File: config.mk
export PLATFORM = ihp-sg13g2
export DESIGN_NAME = output_bus_arbiter_flat
export DESIGN_NICKNAME = d
export VERILOG_FILES = /design/src/rtl/output_bus_pkg.sv /design/src/rtl/output_bus_arbiter_if.sv /design/src/rtl/output_bus_arbiter_rr_arbiter.sv /design/src/rtl/output_bus_arbiter.sv /design/src/flat_wrapper.sv
export SDC_FILE = /design/constraint.sdc
export NUM_CORES = 1
export LEC_CHECK = 0
export BUFFER_PORTS_ARGS = -buffer_cell sg13g2_buf_2
export CAP_MARGIN = 20
export CELL_PAD_IN_SITES_DETAIL_PLACEMENT = 1
export CELL_PAD_IN_SITES_GLOBAL_PLACEMENT = 1
export CORE_MARGIN = 20
export CORE_UTILIZATION = 39
export CTS_CLUSTER_DIAMETER = 120
export DETAILED_ROUTE_END_ITERATION = 10
export GPL_TIMING_DRIVEN = 0
export PLACE_DENSITY = 0.91
export SYNTH_ARGS = -nofsm -noshare
export SYNTH_HDL_FRONTEND = slang
export SYNTH_SLANG_ARGS = --single-unit
File: constraint.sdc
create_clock -name clk -period 2 [get_ports clk]
set_input_delay 0.4 -clock clk [delete_from_list [all_inputs] [get_ports clk]]
set_output_delay 0.4 -clock clk [all_outputs]
set_load 0.02 [all_outputs]
File: src/rtl/output_bus_pkg.sv
// output_bus_pkg: shared FSM state type and bus/word widths for the output bus arbiter
package output_bus_pkg;
  typedef enum logic [1:0] {IDLE, SEND_HI, SEND_LO} state_t;
  localparam int WORD_W = 16;
  localparam int BYTE_W = 8;
endpackage

File: src/rtl/output_bus_arbiter_if.sv
// output_bus_arbiter_if: requester side (req, data, gnt, done) and byte bus side (bus, bus_valid, bus_ready, bus_id, byte_idx, busy)
interface output_bus_arbiter_if #(
  parameter int N = 4,
  parameter int IDW = $clog2(N)
) ();
  import output_bus_pkg::*;
  logic [N-1:0]        req;
  logic [WORD_W*N-1:0] data;
  logic                bus_ready;
  logic [BYTE_W-1:0]   bus;
  logic                bus_valid;
  logic [IDW-1:0]      bus_id;
  logic                byte_idx;
  logic [N-1:0]        gnt;
  logic [N-1:0]        done;
  logic                busy;
  modport master (input req, data, bus_ready, output bus, bus_valid, bus_id, byte_idx, gnt, done, busy);
  modport slave (output req, data, bus_ready, input bus, bus_valid, bus_id, byte_idx, gnt, done, busy);
endinterface

File: src/rtl/output_bus_arbiter_rr_arbiter.sv
// rr_arbiter: combinational round-robin pick; req_i/ptr_i in, first set req at or above ptr_i (mod N) as winner_o, any_o = |req_i
module rr_arbiter #(
  parameter int N = 4,
  parameter int IDW = $clog2(N)
) (
  input  logic [N-1:0]   req_i,
  input  logic [IDW-1:0] ptr_i,
  output logic [IDW-1:0] winner_o,
  output logic           any_o
);
  always_comb begin
    winner_o = '0;
    for (int i = N - 1; i >= 0; i--)
      winner_o = req_i[(int'(ptr_i) + i) % N] ? IDW'((int'(ptr_i) + i) % N) : winner_o;
  end
  assign any_o = |req_i;
endmodule

File: src/rtl/output_bus_arbiter.sv
// output_bus_arbiter: grants one of N requesters round-robin and sends its captured 16-bit word as two bytes (hi first); clk, rst (async active-low), ob (master modport)
module output_bus_arbiter
  import output_bus_pkg::*;
#(
  parameter int N = 4,
  parameter int IDW = $clog2(N)
) (
  input logic               clk,
  input logic               rst,
  output_bus_arbiter_if.master ob
);
  state_t              state_q, state_d;
  logic [IDW-1:0]      rr_q, rr_d, id_q, id_d, winner;
  logic [WORD_W-1:0]   hold_q, hold_d;
  logic [N-1:0]        gnt_q, gnt_d, done_q, done_d;
  logic                any_req;
  rr_arbiter #(.N(N), .IDW(IDW)) u_rr (
    .req_i   (ob.req),
    .ptr_i   (rr_q),
    .winner_o(winner),
    .any_o   (any_req)
  );
  always_comb begin
    state_d = state_q;
    rr_d    = rr_q;
    id_d    = id_q;
    hold_d  = hold_q;
    gnt_d   = gnt_q;
    done_d  = '0;
    case (state_q)
      IDLE: if (any_req) begin
        state_d = SEND_HI;
        id_d    = winner;
        gnt_d   = N'(1) << winner;
        hold_d  = ob.data[WORD_W*winner +: WORD_W];
      end
      SEND_HI: if (ob.bus_ready) state_d = SEND_LO;
      SEND_LO: if (ob.bus_ready) begin
        state_d = IDLE;
        gnt_d   = '0;
        done_d  = N'(1) << id_q;
        rr_d    = id_q == IDW'(N - 1) ? '0 : id_q + 1'b1;
      end
      default: state_d = IDLE;
    endcase
  end
  always_ff @(posedge clk or negedge rst) begin
    if (!rst) begin
      state_q <= IDLE;
      rr_q    <= '0;
      id_q    <= '0;
      hold_q  <= '0;
      gnt_q   <= '0;
      done_q  <= '0;
    end else begin
      state_q <= state_d;
      rr_q    <= rr_d;
      id_q    <= id_d;
      hold_q  <= hold_d;
      gnt_q   <= gnt_d;
      done_q  <= done_d;
    end
  end
  assign ob.bus       = state_q == SEND_HI ? hold_q[WORD_W-1:BYTE_W] : state_q == SEND_LO ? hold_q[BYTE_W-1:0] : '0;
  assign ob.bus_valid = state_q != IDLE;
  assign ob.busy      = state_q != IDLE;
  assign ob.byte_idx  = state_q == SEND_LO;
  assign ob.bus_id    = id_q;
  assign ob.gnt       = gnt_q;
  assign ob.done      = done_q;
endmodule

File: src/flat_wrapper.sv
// flat-port wrapper written by rule: the top's interface ports become plain ports
module output_bus_arbiter_flat import output_bus_pkg::*;
#(
  parameter int N = 4,
  parameter int IDW = $clog2(N)
)
  (clk, rst, ob_req, ob_data, ob_bus_ready, ob_bus, ob_bus_valid, ob_bus_id, ob_byte_idx, ob_gnt, ob_done, ob_busy);
  output_bus_arbiter_if #(.N(N), .IDW(IDW)) ob_i ();
  input logic clk;
  input logic rst;
  input wire logic [$bits(ob_i.req)-1:0] ob_req;
  input wire logic [$bits(ob_i.data)-1:0] ob_data;
  input wire logic [$bits(ob_i.bus_ready)-1:0] ob_bus_ready;
  output wire logic [$bits(ob_i.bus)-1:0] ob_bus;
  output wire logic [$bits(ob_i.bus_valid)-1:0] ob_bus_valid;
  output wire logic [$bits(ob_i.bus_id)-1:0] ob_bus_id;
  output wire logic [$bits(ob_i.byte_idx)-1:0] ob_byte_idx;
  output wire logic [$bits(ob_i.gnt)-1:0] ob_gnt;
  output wire logic [$bits(ob_i.done)-1:0] ob_done;
  output wire logic [$bits(ob_i.busy)-1:0] ob_busy;
  assign ob_i.req = ob_req;
  assign ob_i.data = ob_data;
  assign ob_i.bus_ready = ob_bus_ready;
  assign ob_bus = ob_i.bus;
  assign ob_bus_valid = ob_i.bus_valid;
  assign ob_bus_id = ob_i.bus_id;
  assign ob_byte_idx = ob_i.byte_idx;
  assign ob_gnt = ob_i.gnt;
  assign ob_done = ob_i.done;
  assign ob_busy = ob_i.busy;
  output_bus_arbiter #(.N(N), .IDW(IDW)) u_core (.clk(clk), .rst(rst), .ob(ob_i));
endmodule
==> results of run 1 <==
==> stage by stage <==
| stage | std cells | instance area, um^2 | utilization | hold WS, ns |
|---|---|---|---|---|
| 2_1_floorplan | 193 | 3130 | - | 0.275 |
| 3_3_place_gp | 284 | 3960 | 0.533 | 0.276 |
| 3_5_place_dp | 302 | 4090 | 0.551 | 0.283 |
| 4_1_cts | 313 | 4230 | 0.570 | 0.293 |
| 5_1_grt | 317 | 4260 | 0.574 | 0.320 |
| 6_report | 317 | 4260 | 0.574 | 0.288 |
==> logic make-up (layout without fill, tap and decap cells) <==
kind of cell,after synthesis,count (layout),synth area share
AO/OA/AOI/OAI,59,59,0.220
XOR/XNOR,1,1,0.00464
buffers and inverters,47,171,0.101
flip-flops,30,30,0.469
multiplexers,18,18,0.104
AND/OR/NAND/NOR,38,38,0.100
==> flip-flops by register name (all words and copies together), names as in the netlist <==
signal,flops
u_core.ob.done,4
u_core.state_q,2
u_core.hold_q,16
u_core.ob.bus_id,2
u_core.rr_q,2
u_core.ob.gnt,4
==> power breakdown <==
group	switching (uW)	total (uW)	internal (uW)
sequential	114	1290	1180
combinational	747	1300	557
clock	139	306	167
total	1000	2900	1900
==> placed cells by master (no fill, tap or decap) <==
cell type        count
sg13g2_nand2_1      20
sg13g2_nor3_1        5
sg13g2_buf_8         1
sg13g2_nand2b_1      2
sg13g2_nor2b_2       1
sg13g2_nor2b_1       3
sg13g2_xnor2_1       1
sg13g2_or2_1         1
sg13g2_and2_1        2
sg13g2_a21o_1        4
sg13g2_inv_1        34
sg13g2_nor2_2        1
sg13g2_buf_2        93
sg13g2_o21ai_1      10
sg13g2_mux2_1       18
sg13g2_buf_1        32
sg13g2_nand3_1       3
sg13g2_a21oi_1       2
sg13g2_a221oi_1     17
sg13g2_a22oi_1      26
sg13g2_buf_4        11
sg13g2_dfrbpq_1     30
==> worst max-delay path, stage by stage (launching register included) <==
cell and delay (ns):
sg13g2_dfrbpq_1 0.25, sg13g2_nand2b_1 0.10, sg13g2_a21oi_1 0.06, sg13g2_a221oi_1 0.10, sg13g2_buf_4 0.14, sg13g2_buf_1 0.21
sg13g2_nor2b_2 0.26, sg13g2_buf_8 0.13, sg13g2_buf_1 0.19, sg13g2_a221oi_1 0.13, sg13g2_a22oi_1 0.11
==> final timing paths <==
check,from,end,slack (ns),cells after the start
setup / recovery,u_core.rr_q[1],u_core.hold_q[7],0.17,10
hold / removal,u_core.ob.gnt[1],u_core.ob.gnt[1],0.29,2
setup reg to reg,u_core.rr_q[1],u_core.hold_q[7],0.17,10
hold reg to reg,u_core.ob.gnt[1],u_core.ob.gnt[1],0.29,2
max in group asynchronous,rst,u_core.rr_q[1],0.90,4
min in group asynchronous,rst,u_core.state_q[1],0.54,2
==> routing by layer <==
| layer | part of all wire | up-vias | GRT usage |
|---|---|---|---|
| Metal1 | - | 961 | - |
| Metal2 | 0.53 | 878 | 0.206 |
| Metal3 | 0.45 | 30 | 0.130 |
| Metal4 | 0.019 | 0 | 0.00166 |
| Metal5 | 0 | - | 0 |
==> final cells by class <==
type	instances	share of cell area
repair buffers	113	0.231
multi-input cells	116	0.316
clock inverters	2	0.00256
inverters	32	0.0409
clock buffers	9	0.0307
flip-flops and latches	30	0.345
plain buffers	15	0.0337
==> results.env, run 1 <==
MULTI_INPUT_GATE_AREA_IN_THE_FINAL_LAYOUT_UM2=1340
CRIT_PATH_END_KIND='flop'
LIST_OF_MOST_FREQUENT_POST_SYNTHESIS_CELLS='sg13g2_inv_1, sg13g2_dfrbpq_1, sg13g2_a22oi_1, sg13g2_nand2_1, sg13g2_mux2_1'
POWERDENSITY_nW_PER_UM2=681
CTSROOTBUFFERMASTER='sg13g2_buf_4'
POSTSYNTH.TOPFLOPCELL='sg13g2_dfrbpq_1'
SETUP_SLACK_NS=0.173
POST-SYNTH-TOP-AREA-CELL='sg13g2_dfrbpq_1'
CLKSLEWWORSTSETUPHOLDPATHS_NS=0.03
PRECTSSETUPSLACK_NS=-0.0386
DRT-INITIAL-DRC-COUNT=72
POST_DRT_VIA_CELL_RATIO=5.90
DIE_OUTLINE_HEIGHT_UM=130
NUM-NETS-FINAL=388
INITIAL_CORE_UTIL=0.422
TIMING_HOLD_VIOLATIONS_FINAL=0
TRITONCTS_NUM_SINKS=30
PORTBUFFERS=91
POSTCTSHOLDBUFS=0
WORSTPATHREQUIRED_NS=2.09
YOSYS.CELL_COUNT.TOP_TYPE='sg13g2_inv_1'
N_FILL_CELL=530
POSTSYNTHNETCOUNT=264
SYNTH_TOP_AREA_FRAC=0.469
TOTAL_WIRE_LENGTH_AFTER_DETAILED_ROUTING_UM=9980
PERIOD_MINUS_SLACK_NS=1.83
OVERALL_DIE_AREA_UM2=16800
MAX_CAP_VIOLATIONS=0
ANTENNA_FOUND_INITIAL=0
FINALCRITPERIODSHARE=0.913
CELLLEAKAGEPOWER_uW=0.189
FANOUT_VIOLATIONS=0
SYN_AREA_UM2=3130
CLK_LATENCY_NS=0.22
AVGSYNTHCELLAREA_UM2=16.2
CTS_BUFFERS=9
DRT.ANTENNA.VIOLATING_NETS=0
MAX_CLK_RATE_GHz=0.547
DIODES=0
METAL2_LENGTH_UM=5310
WORST_SLEW_MARGIN_REL=0.897
GR-USAGE-ALL-LAYERS=0.0821
FINALSETUPVIOLATIONS=0
AREA_GROWTH_SYN_TO_LAYOUT_PCT=36.0
GRT_PASS1_VIAS=2058
CTS.HTREE.LEVELS=3
SLEW_VIOLATIONS=0
WORSTPATHMAXFANOUT=8
DP.FINAL_HPWL_UM=8200
GRT_REMAINING_OVERFLOW=0
POSTCTSRESIZEDCELLS=0
TIMING.CLOCK.SKEW_NS=0.00577
POSTSYNTHCELLCOUNT=193
SYNTH_CELL_TYPE_COUNT=22
SYNTH-SEQ-AREA-SHARE=0.469
YOSYS-TOP-CELLS-AREA='sg13g2_dfrbpq_1, sg13g2_mux2_1, sg13g2_a22oi_1'
TRITONCTS='done'
CTS_POST_SETUP_BUFFERS_INSERTED=0
WORST_PIN_SLEW_NS=0.259
CP_DATA_ARRIVAL_TIME_NS=1.91
CRIT_TYPE='reg -> reg'
PLACEABLECOREAREA_UM2=7420
VDD.IR_DROP.WORST_uV=4280
REPORT.POWER.TOTAL_uW=2900
RESULT_OF_THE_RUN='completed'
DETAILROUTE.VIA_COUNT=1869
HOLD_PATH_CLASS='reg -> reg'
SYNTHESIS.YOSYS.WARNINGS=1
METAL4_ROUTED_WL_UM=194
LAYOUT-DRIVE-GT1-SHARE=0.338
GRT_MAX_DEGREE=9
NUM_IO_PINS=92
DETAIL_ROUTE.WL_PER_CELL_UM=31.5
TAP-CELL-COUNT=0
STARTPOINT_TYPE='flop'
ROWS=22
FIN_SETUP_TNS_NS=0
GRT_PASS1_WL_UM=14900
ROUTE.DETAILED.DRC=0
FLOPS_LATCHES_SYNTH=30
CLOCKBUFFERDEPTH=2
GP_ROUTABILITY_CONGESTION=0.590
DETAILEDROUTE.FIRSTPASSITERATIONCOUNT=4
DIEWIDTH_UM=130
DR_WL_METAL3_UM=4470
SEQ_AREA_UM2=1470
Power figures use the tool's default switching activity.
==> run 2, diff against run 1 <==
--- a/config.mk
+++ b/config.mk
@@ -15,6 +15,7 @@
 export DETAILED_ROUTE_END_ITERATION = 10
 export GPL_TIMING_DRIVEN = 0
 export PLACE_DENSITY = 0.91
+export REMOVE_ABC_BUFFERS = 1
 export SYNTH_ARGS = -nofsm -noshare
 export SYNTH_HDL_FRONTEND = slang
 export SYNTH_SLANG_ARGS = --single-unit
==> results.env, run 2 (synthesis results as in run 1) <==
NUM_IO_PINS=92  # unchanged
NETSWITCHINGFRACTION=0.339  # -0.00574
GRT_PASS1_VIAS=1898  # -7.8%
TRITONCTS='done'
CRITPATHMOSTFREQUENTCELL='sg13g2_buf_1'
GRT_REMAINING_OVERFLOW=0  # unchanged
CRIT_PATH_END_KIND='flop'
GP_ROUTABILITY_CONGESTION=0.558  # -5.4%
CRITICAL_PATH_BUF_INV_COUNT=3  # -1
DIODES=0  # unchanged
TIMING.REG2REG.WORST_PATH_DEPTH=9  # -1
NUM-NETS-FINAL=377  # -2.8%
POST_DRT_VIA_CELL_RATIO=5.73  # -2.9%
PORTBUFFERS=91  # unchanged
CTS_POST_SETUP_BUFFERS_INSERTED=0  # unchanged
AREA_GROWTH_SYN_TO_LAYOUT_PCT=32.6
CTSROOTBUFFERMASTER='sg13g2_buf_4'
LARGEST_REGISTER_FFS=16  # unchanged
DETAIL_ROUTE.WL_PER_CELL_UM=31.1  # -1.1%
OVERALL_DIE_AREA_UM2=16800  # unchanged
CTS_BUFFERS=9  # unchanged
LARGEST-REGISTER='u_core.hold_q'
GRT_PASS1_WL_UM=14100  # -5.8%
POWERDENSITY_nW_PER_UM2=677  # -0.60%
DRT-INITIAL-DRC-COUNT=88  # +22%
CLK_LATENCY_NS=0.22  # about the same
CTS.HTREE.LEVELS=3  # unchanged
WORST_HOLD_PATH.NUM_CELLS=2  # unchanged
CRITPATHMAXSTAGEDELAY_NS=0.26  # about the same
WORSTPATHMAXFANOUT=8  # unchanged
N_FILL_CELL=550  # +3.8%
PLACEABLECOREAREA_UM2=7420  # unchanged
DIE_OUTLINE_HEIGHT_UM=130  # unchanged
CLKSLEWWORSTSETUPHOLDPATHS_NS=0.04  # about the same
STARTPOINT_TYPE='flop'
HOLDPATHEND='u_core.ob.gnt[3]'
TAP-CELL-COUNT=0  # unchanged
POSTCTSRESIZEDCELLS=1  # +1
METAL2_LENGTH_UM=5520  # +3.9%
ENDPOINT_OF_THE_WORST_REGISTER_TO_REGISTER_PATH='u_core.hold_q[10]'
CP_DATA_ARRIVAL_TIME_NS=1.88  # -0.03 ns
CRITICAL_PATH.REG2REG.STARTPOINT='u_core.rr_q[1]'
HOLD_PATH_CLASS='reg -> reg'
R2R_SETUP_SLACK_NS=0.22  # +0.04 ns
PERIOD_MINUS_SLACK_NS=1.78  # -0.0432 ns
ROWS=22  # unchanged
MAX_CLK_RATE_GHz=0.561  # +2.4%
DIEWIDTH_UM=130  # unchanged
WORST_SLEW_MARGIN_REL=0.906  # +0.00960
VDD.IR_DROP.WORST_uV=7900  # +85%
TOTAL_WIRE_LENGTH_AFTER_DETAILED_ROUTING_UM=9530  # -4.5%
POSTCTSHOLDBUFS=0  # unchanged
FINALSETUPVIOLATIONS=0  # unchanged
P_INT_uW=1860  # -2.3%
DP.FINAL_HPWL_UM=7810  # -4.8%
MAX_CAP_VIOLATIONS=0  # unchanged
DETAILROUTE.VIA_COUNT=1752  # -6.3%
PWR-SHARE-CLK=0.109  # +0.003
GRT_MAX_DEGREE=9  # unchanged
CRIT_TYPE='reg -> reg'
GRT_SETUP_UNREPAIRED='no'
LAYOUT_COMMON_CELLS='sg13g2_buf_2, sg13g2_inv_1, sg13g2_dfrbpq_1'
TIMING_HOLD_VIOLATIONS_FINAL=0  # unchanged
DR_WL_METAL3_UM=3890  # -13%
LAYOUT-DRIVE-GT1-SHARE=0.346  # +0.00887
LAYOUT_COMMONEST_CELL='sg13g2_buf_2'
ROUTE.DETAILED.DRC=0  # unchanged
METAL4_ROUTED_WL_UM=110  # -43%
PATH_CELLS='a21o_1 -> a21oi_1 -> o21ai_1 -> buf_2 -> nor2_2 -> buf_1 -> buf_1 -> a221oi_1 -> a22oi_1'
TIMING.CLOCK.SKEW_NS=0.00345  # -0.00233 ns
POWER.SHARE.SEQUENTIAL=0.457  # +0.012
RESULT_OF_THE_RUN='completed'
CELLLEAKAGEPOWER_uW=0.194  # +2.4%
GR-USAGE-ALL-LAYERS=0.0771  # -0.00497
CP_SLOWEST_CELL='sg13g2_dfrbpq_1'
NET-SWITCHING-POWER_uW=953  # -4.7%
CP_TOP_FAMILY='compound AO/OA/AOI/OAI gates'
MIN_FROM='u_core.ob.gnt[3]'
FIN_SETUP_TNS_NS=0  # unchanged
COMB_POWER_FRAC=0.434  # -0.015
WORSTPATHREQUIRED_NS=2.09  # about the same
REPORT.POWER.TOTAL_uW=2810  # -3.1%
FANOUT_VIOLATIONS=0  # unchanged
WORST_PIN_SLEW_NS=0.235  # -0.0241 ns
FINALCRITPERIODSHARE=0.892  # -0.0216
INITIAL_CORE_UTIL=0.422  # unchanged
DRT.ANTENNA.VIOLATING_NETS=0  # unchanged
ANTENNA_FOUND_INITIAL=0  # unchanged
TRITONCTS_NUM_SINKS=30  # unchanged
SLEW_VIOLATIONS=0  # unchanged
DETAILEDROUTE.FIRSTPASSITERATIONCOUNT=4  # unchanged
CLOCKBUFFERDEPTH=2  # unchanged
-- run 2: changes by cell type in the layout (fill, tap and decap cells not counted) --
cell          delta
sg13g2_buf_1    -10
sg13g2_buf_2     +2
sg13g2_buf_8     -1
sg13g2_buf_4     -2
-- run 2: worst max-delay path by stage --
| stage | endpoint | depth (start not counted) | startpoint | slack [ns] |
|---|---|---|---|---|
| 3_3_place_gp | u_core.hold_q[9] | 7 | ob_req[2] | -1.01 |
| 5_1_grt | u_core.hold_q[2] | 10 | u_core.rr_q[1] | 0.03 |
| 4_1_cts | u_core.hold_q[10] | 10 | u_core.rr_q[1] | 0.03 |
| 3_5_place_dp | u_core.hold_q[10] | 11 | ob_req[2] | -0.23 |
| 2_1_floorplan | u_core.hold_q[0] | 6 | ob_req[2] | -0.17 |
| 6_report | u_core.hold_q[10] | 9 | u_core.rr_q[1] | 0.22 |
-- run 2: power by group through the flow --
| stage | Sequential [uW] | Clock [uW] | Combinational [uW] |
|---|---|---|---|
| after global routing | 1300 | 335 | 1350 |
| after detailed placement | 1290 | 0 | 1220 |
| final | 1290 | 306 | 1220 |
| after floorplan | 1290 | 0 | 721 |
| after global placement | 1280 | 0 | 1140 |
| after CTS | 1290 | 317 | 1230 |
-- run 2: routing by layer --
| layer | vias to the layer above | share of wire | GRT usage |
|---|---|---|---|
| Metal5 | - | 0 | 0 |
| Metal1 | 937 | - | - |
| Metal2 | 799 | 0.58 | 0.215 |
| Metal3 | 16 | 0.41 | 0.108 |
| Metal4 | 0 | 0.012 | 0 |
-- run 2: tightest hold or removal path, delay by kind of cell (launching register included) --
| kind | cells | cell delay, ns |
|---|---|---|
| flops | 1 | 0.18 |
| compound gates | 1 | 0.04 |
| simple gates | 1 | 0.04 |
-- run 2: cell type report --
| class | count | area [um^2] | share of cell area |
|---|---|---|---|
| Multi-Input combinational cell | 116 | 1340 | 0.324 |
| Timing Repair Buffer | 117 | 1020 | 0.246 |
| Clock inverter | 2 | 10.9 | 0.00262 |
| Clock buffer | 9 | 131 | 0.0315 |
| Sequential cell | 30 | 1470 | 0.354 |
| Inverter | 32 | 174 | 0.0420 |
-- run 2: stage by stage --
step           instances   util  hold slack (ns)  cell area, um^2  setup slack, ns
4_1_cts              306  0.558            0.292             4150           0.0295
5_1_grt              306  0.559            0.318             4150           0.0297
3_3_place_gp         269  0.514            0.276             3810            -1.01
6_report             306  0.559            0.292             4150            0.217
3_5_place_dp         295  0.539            0.282             4000           -0.228
2_1_floorplan        178      -            0.275             2990           -0.172
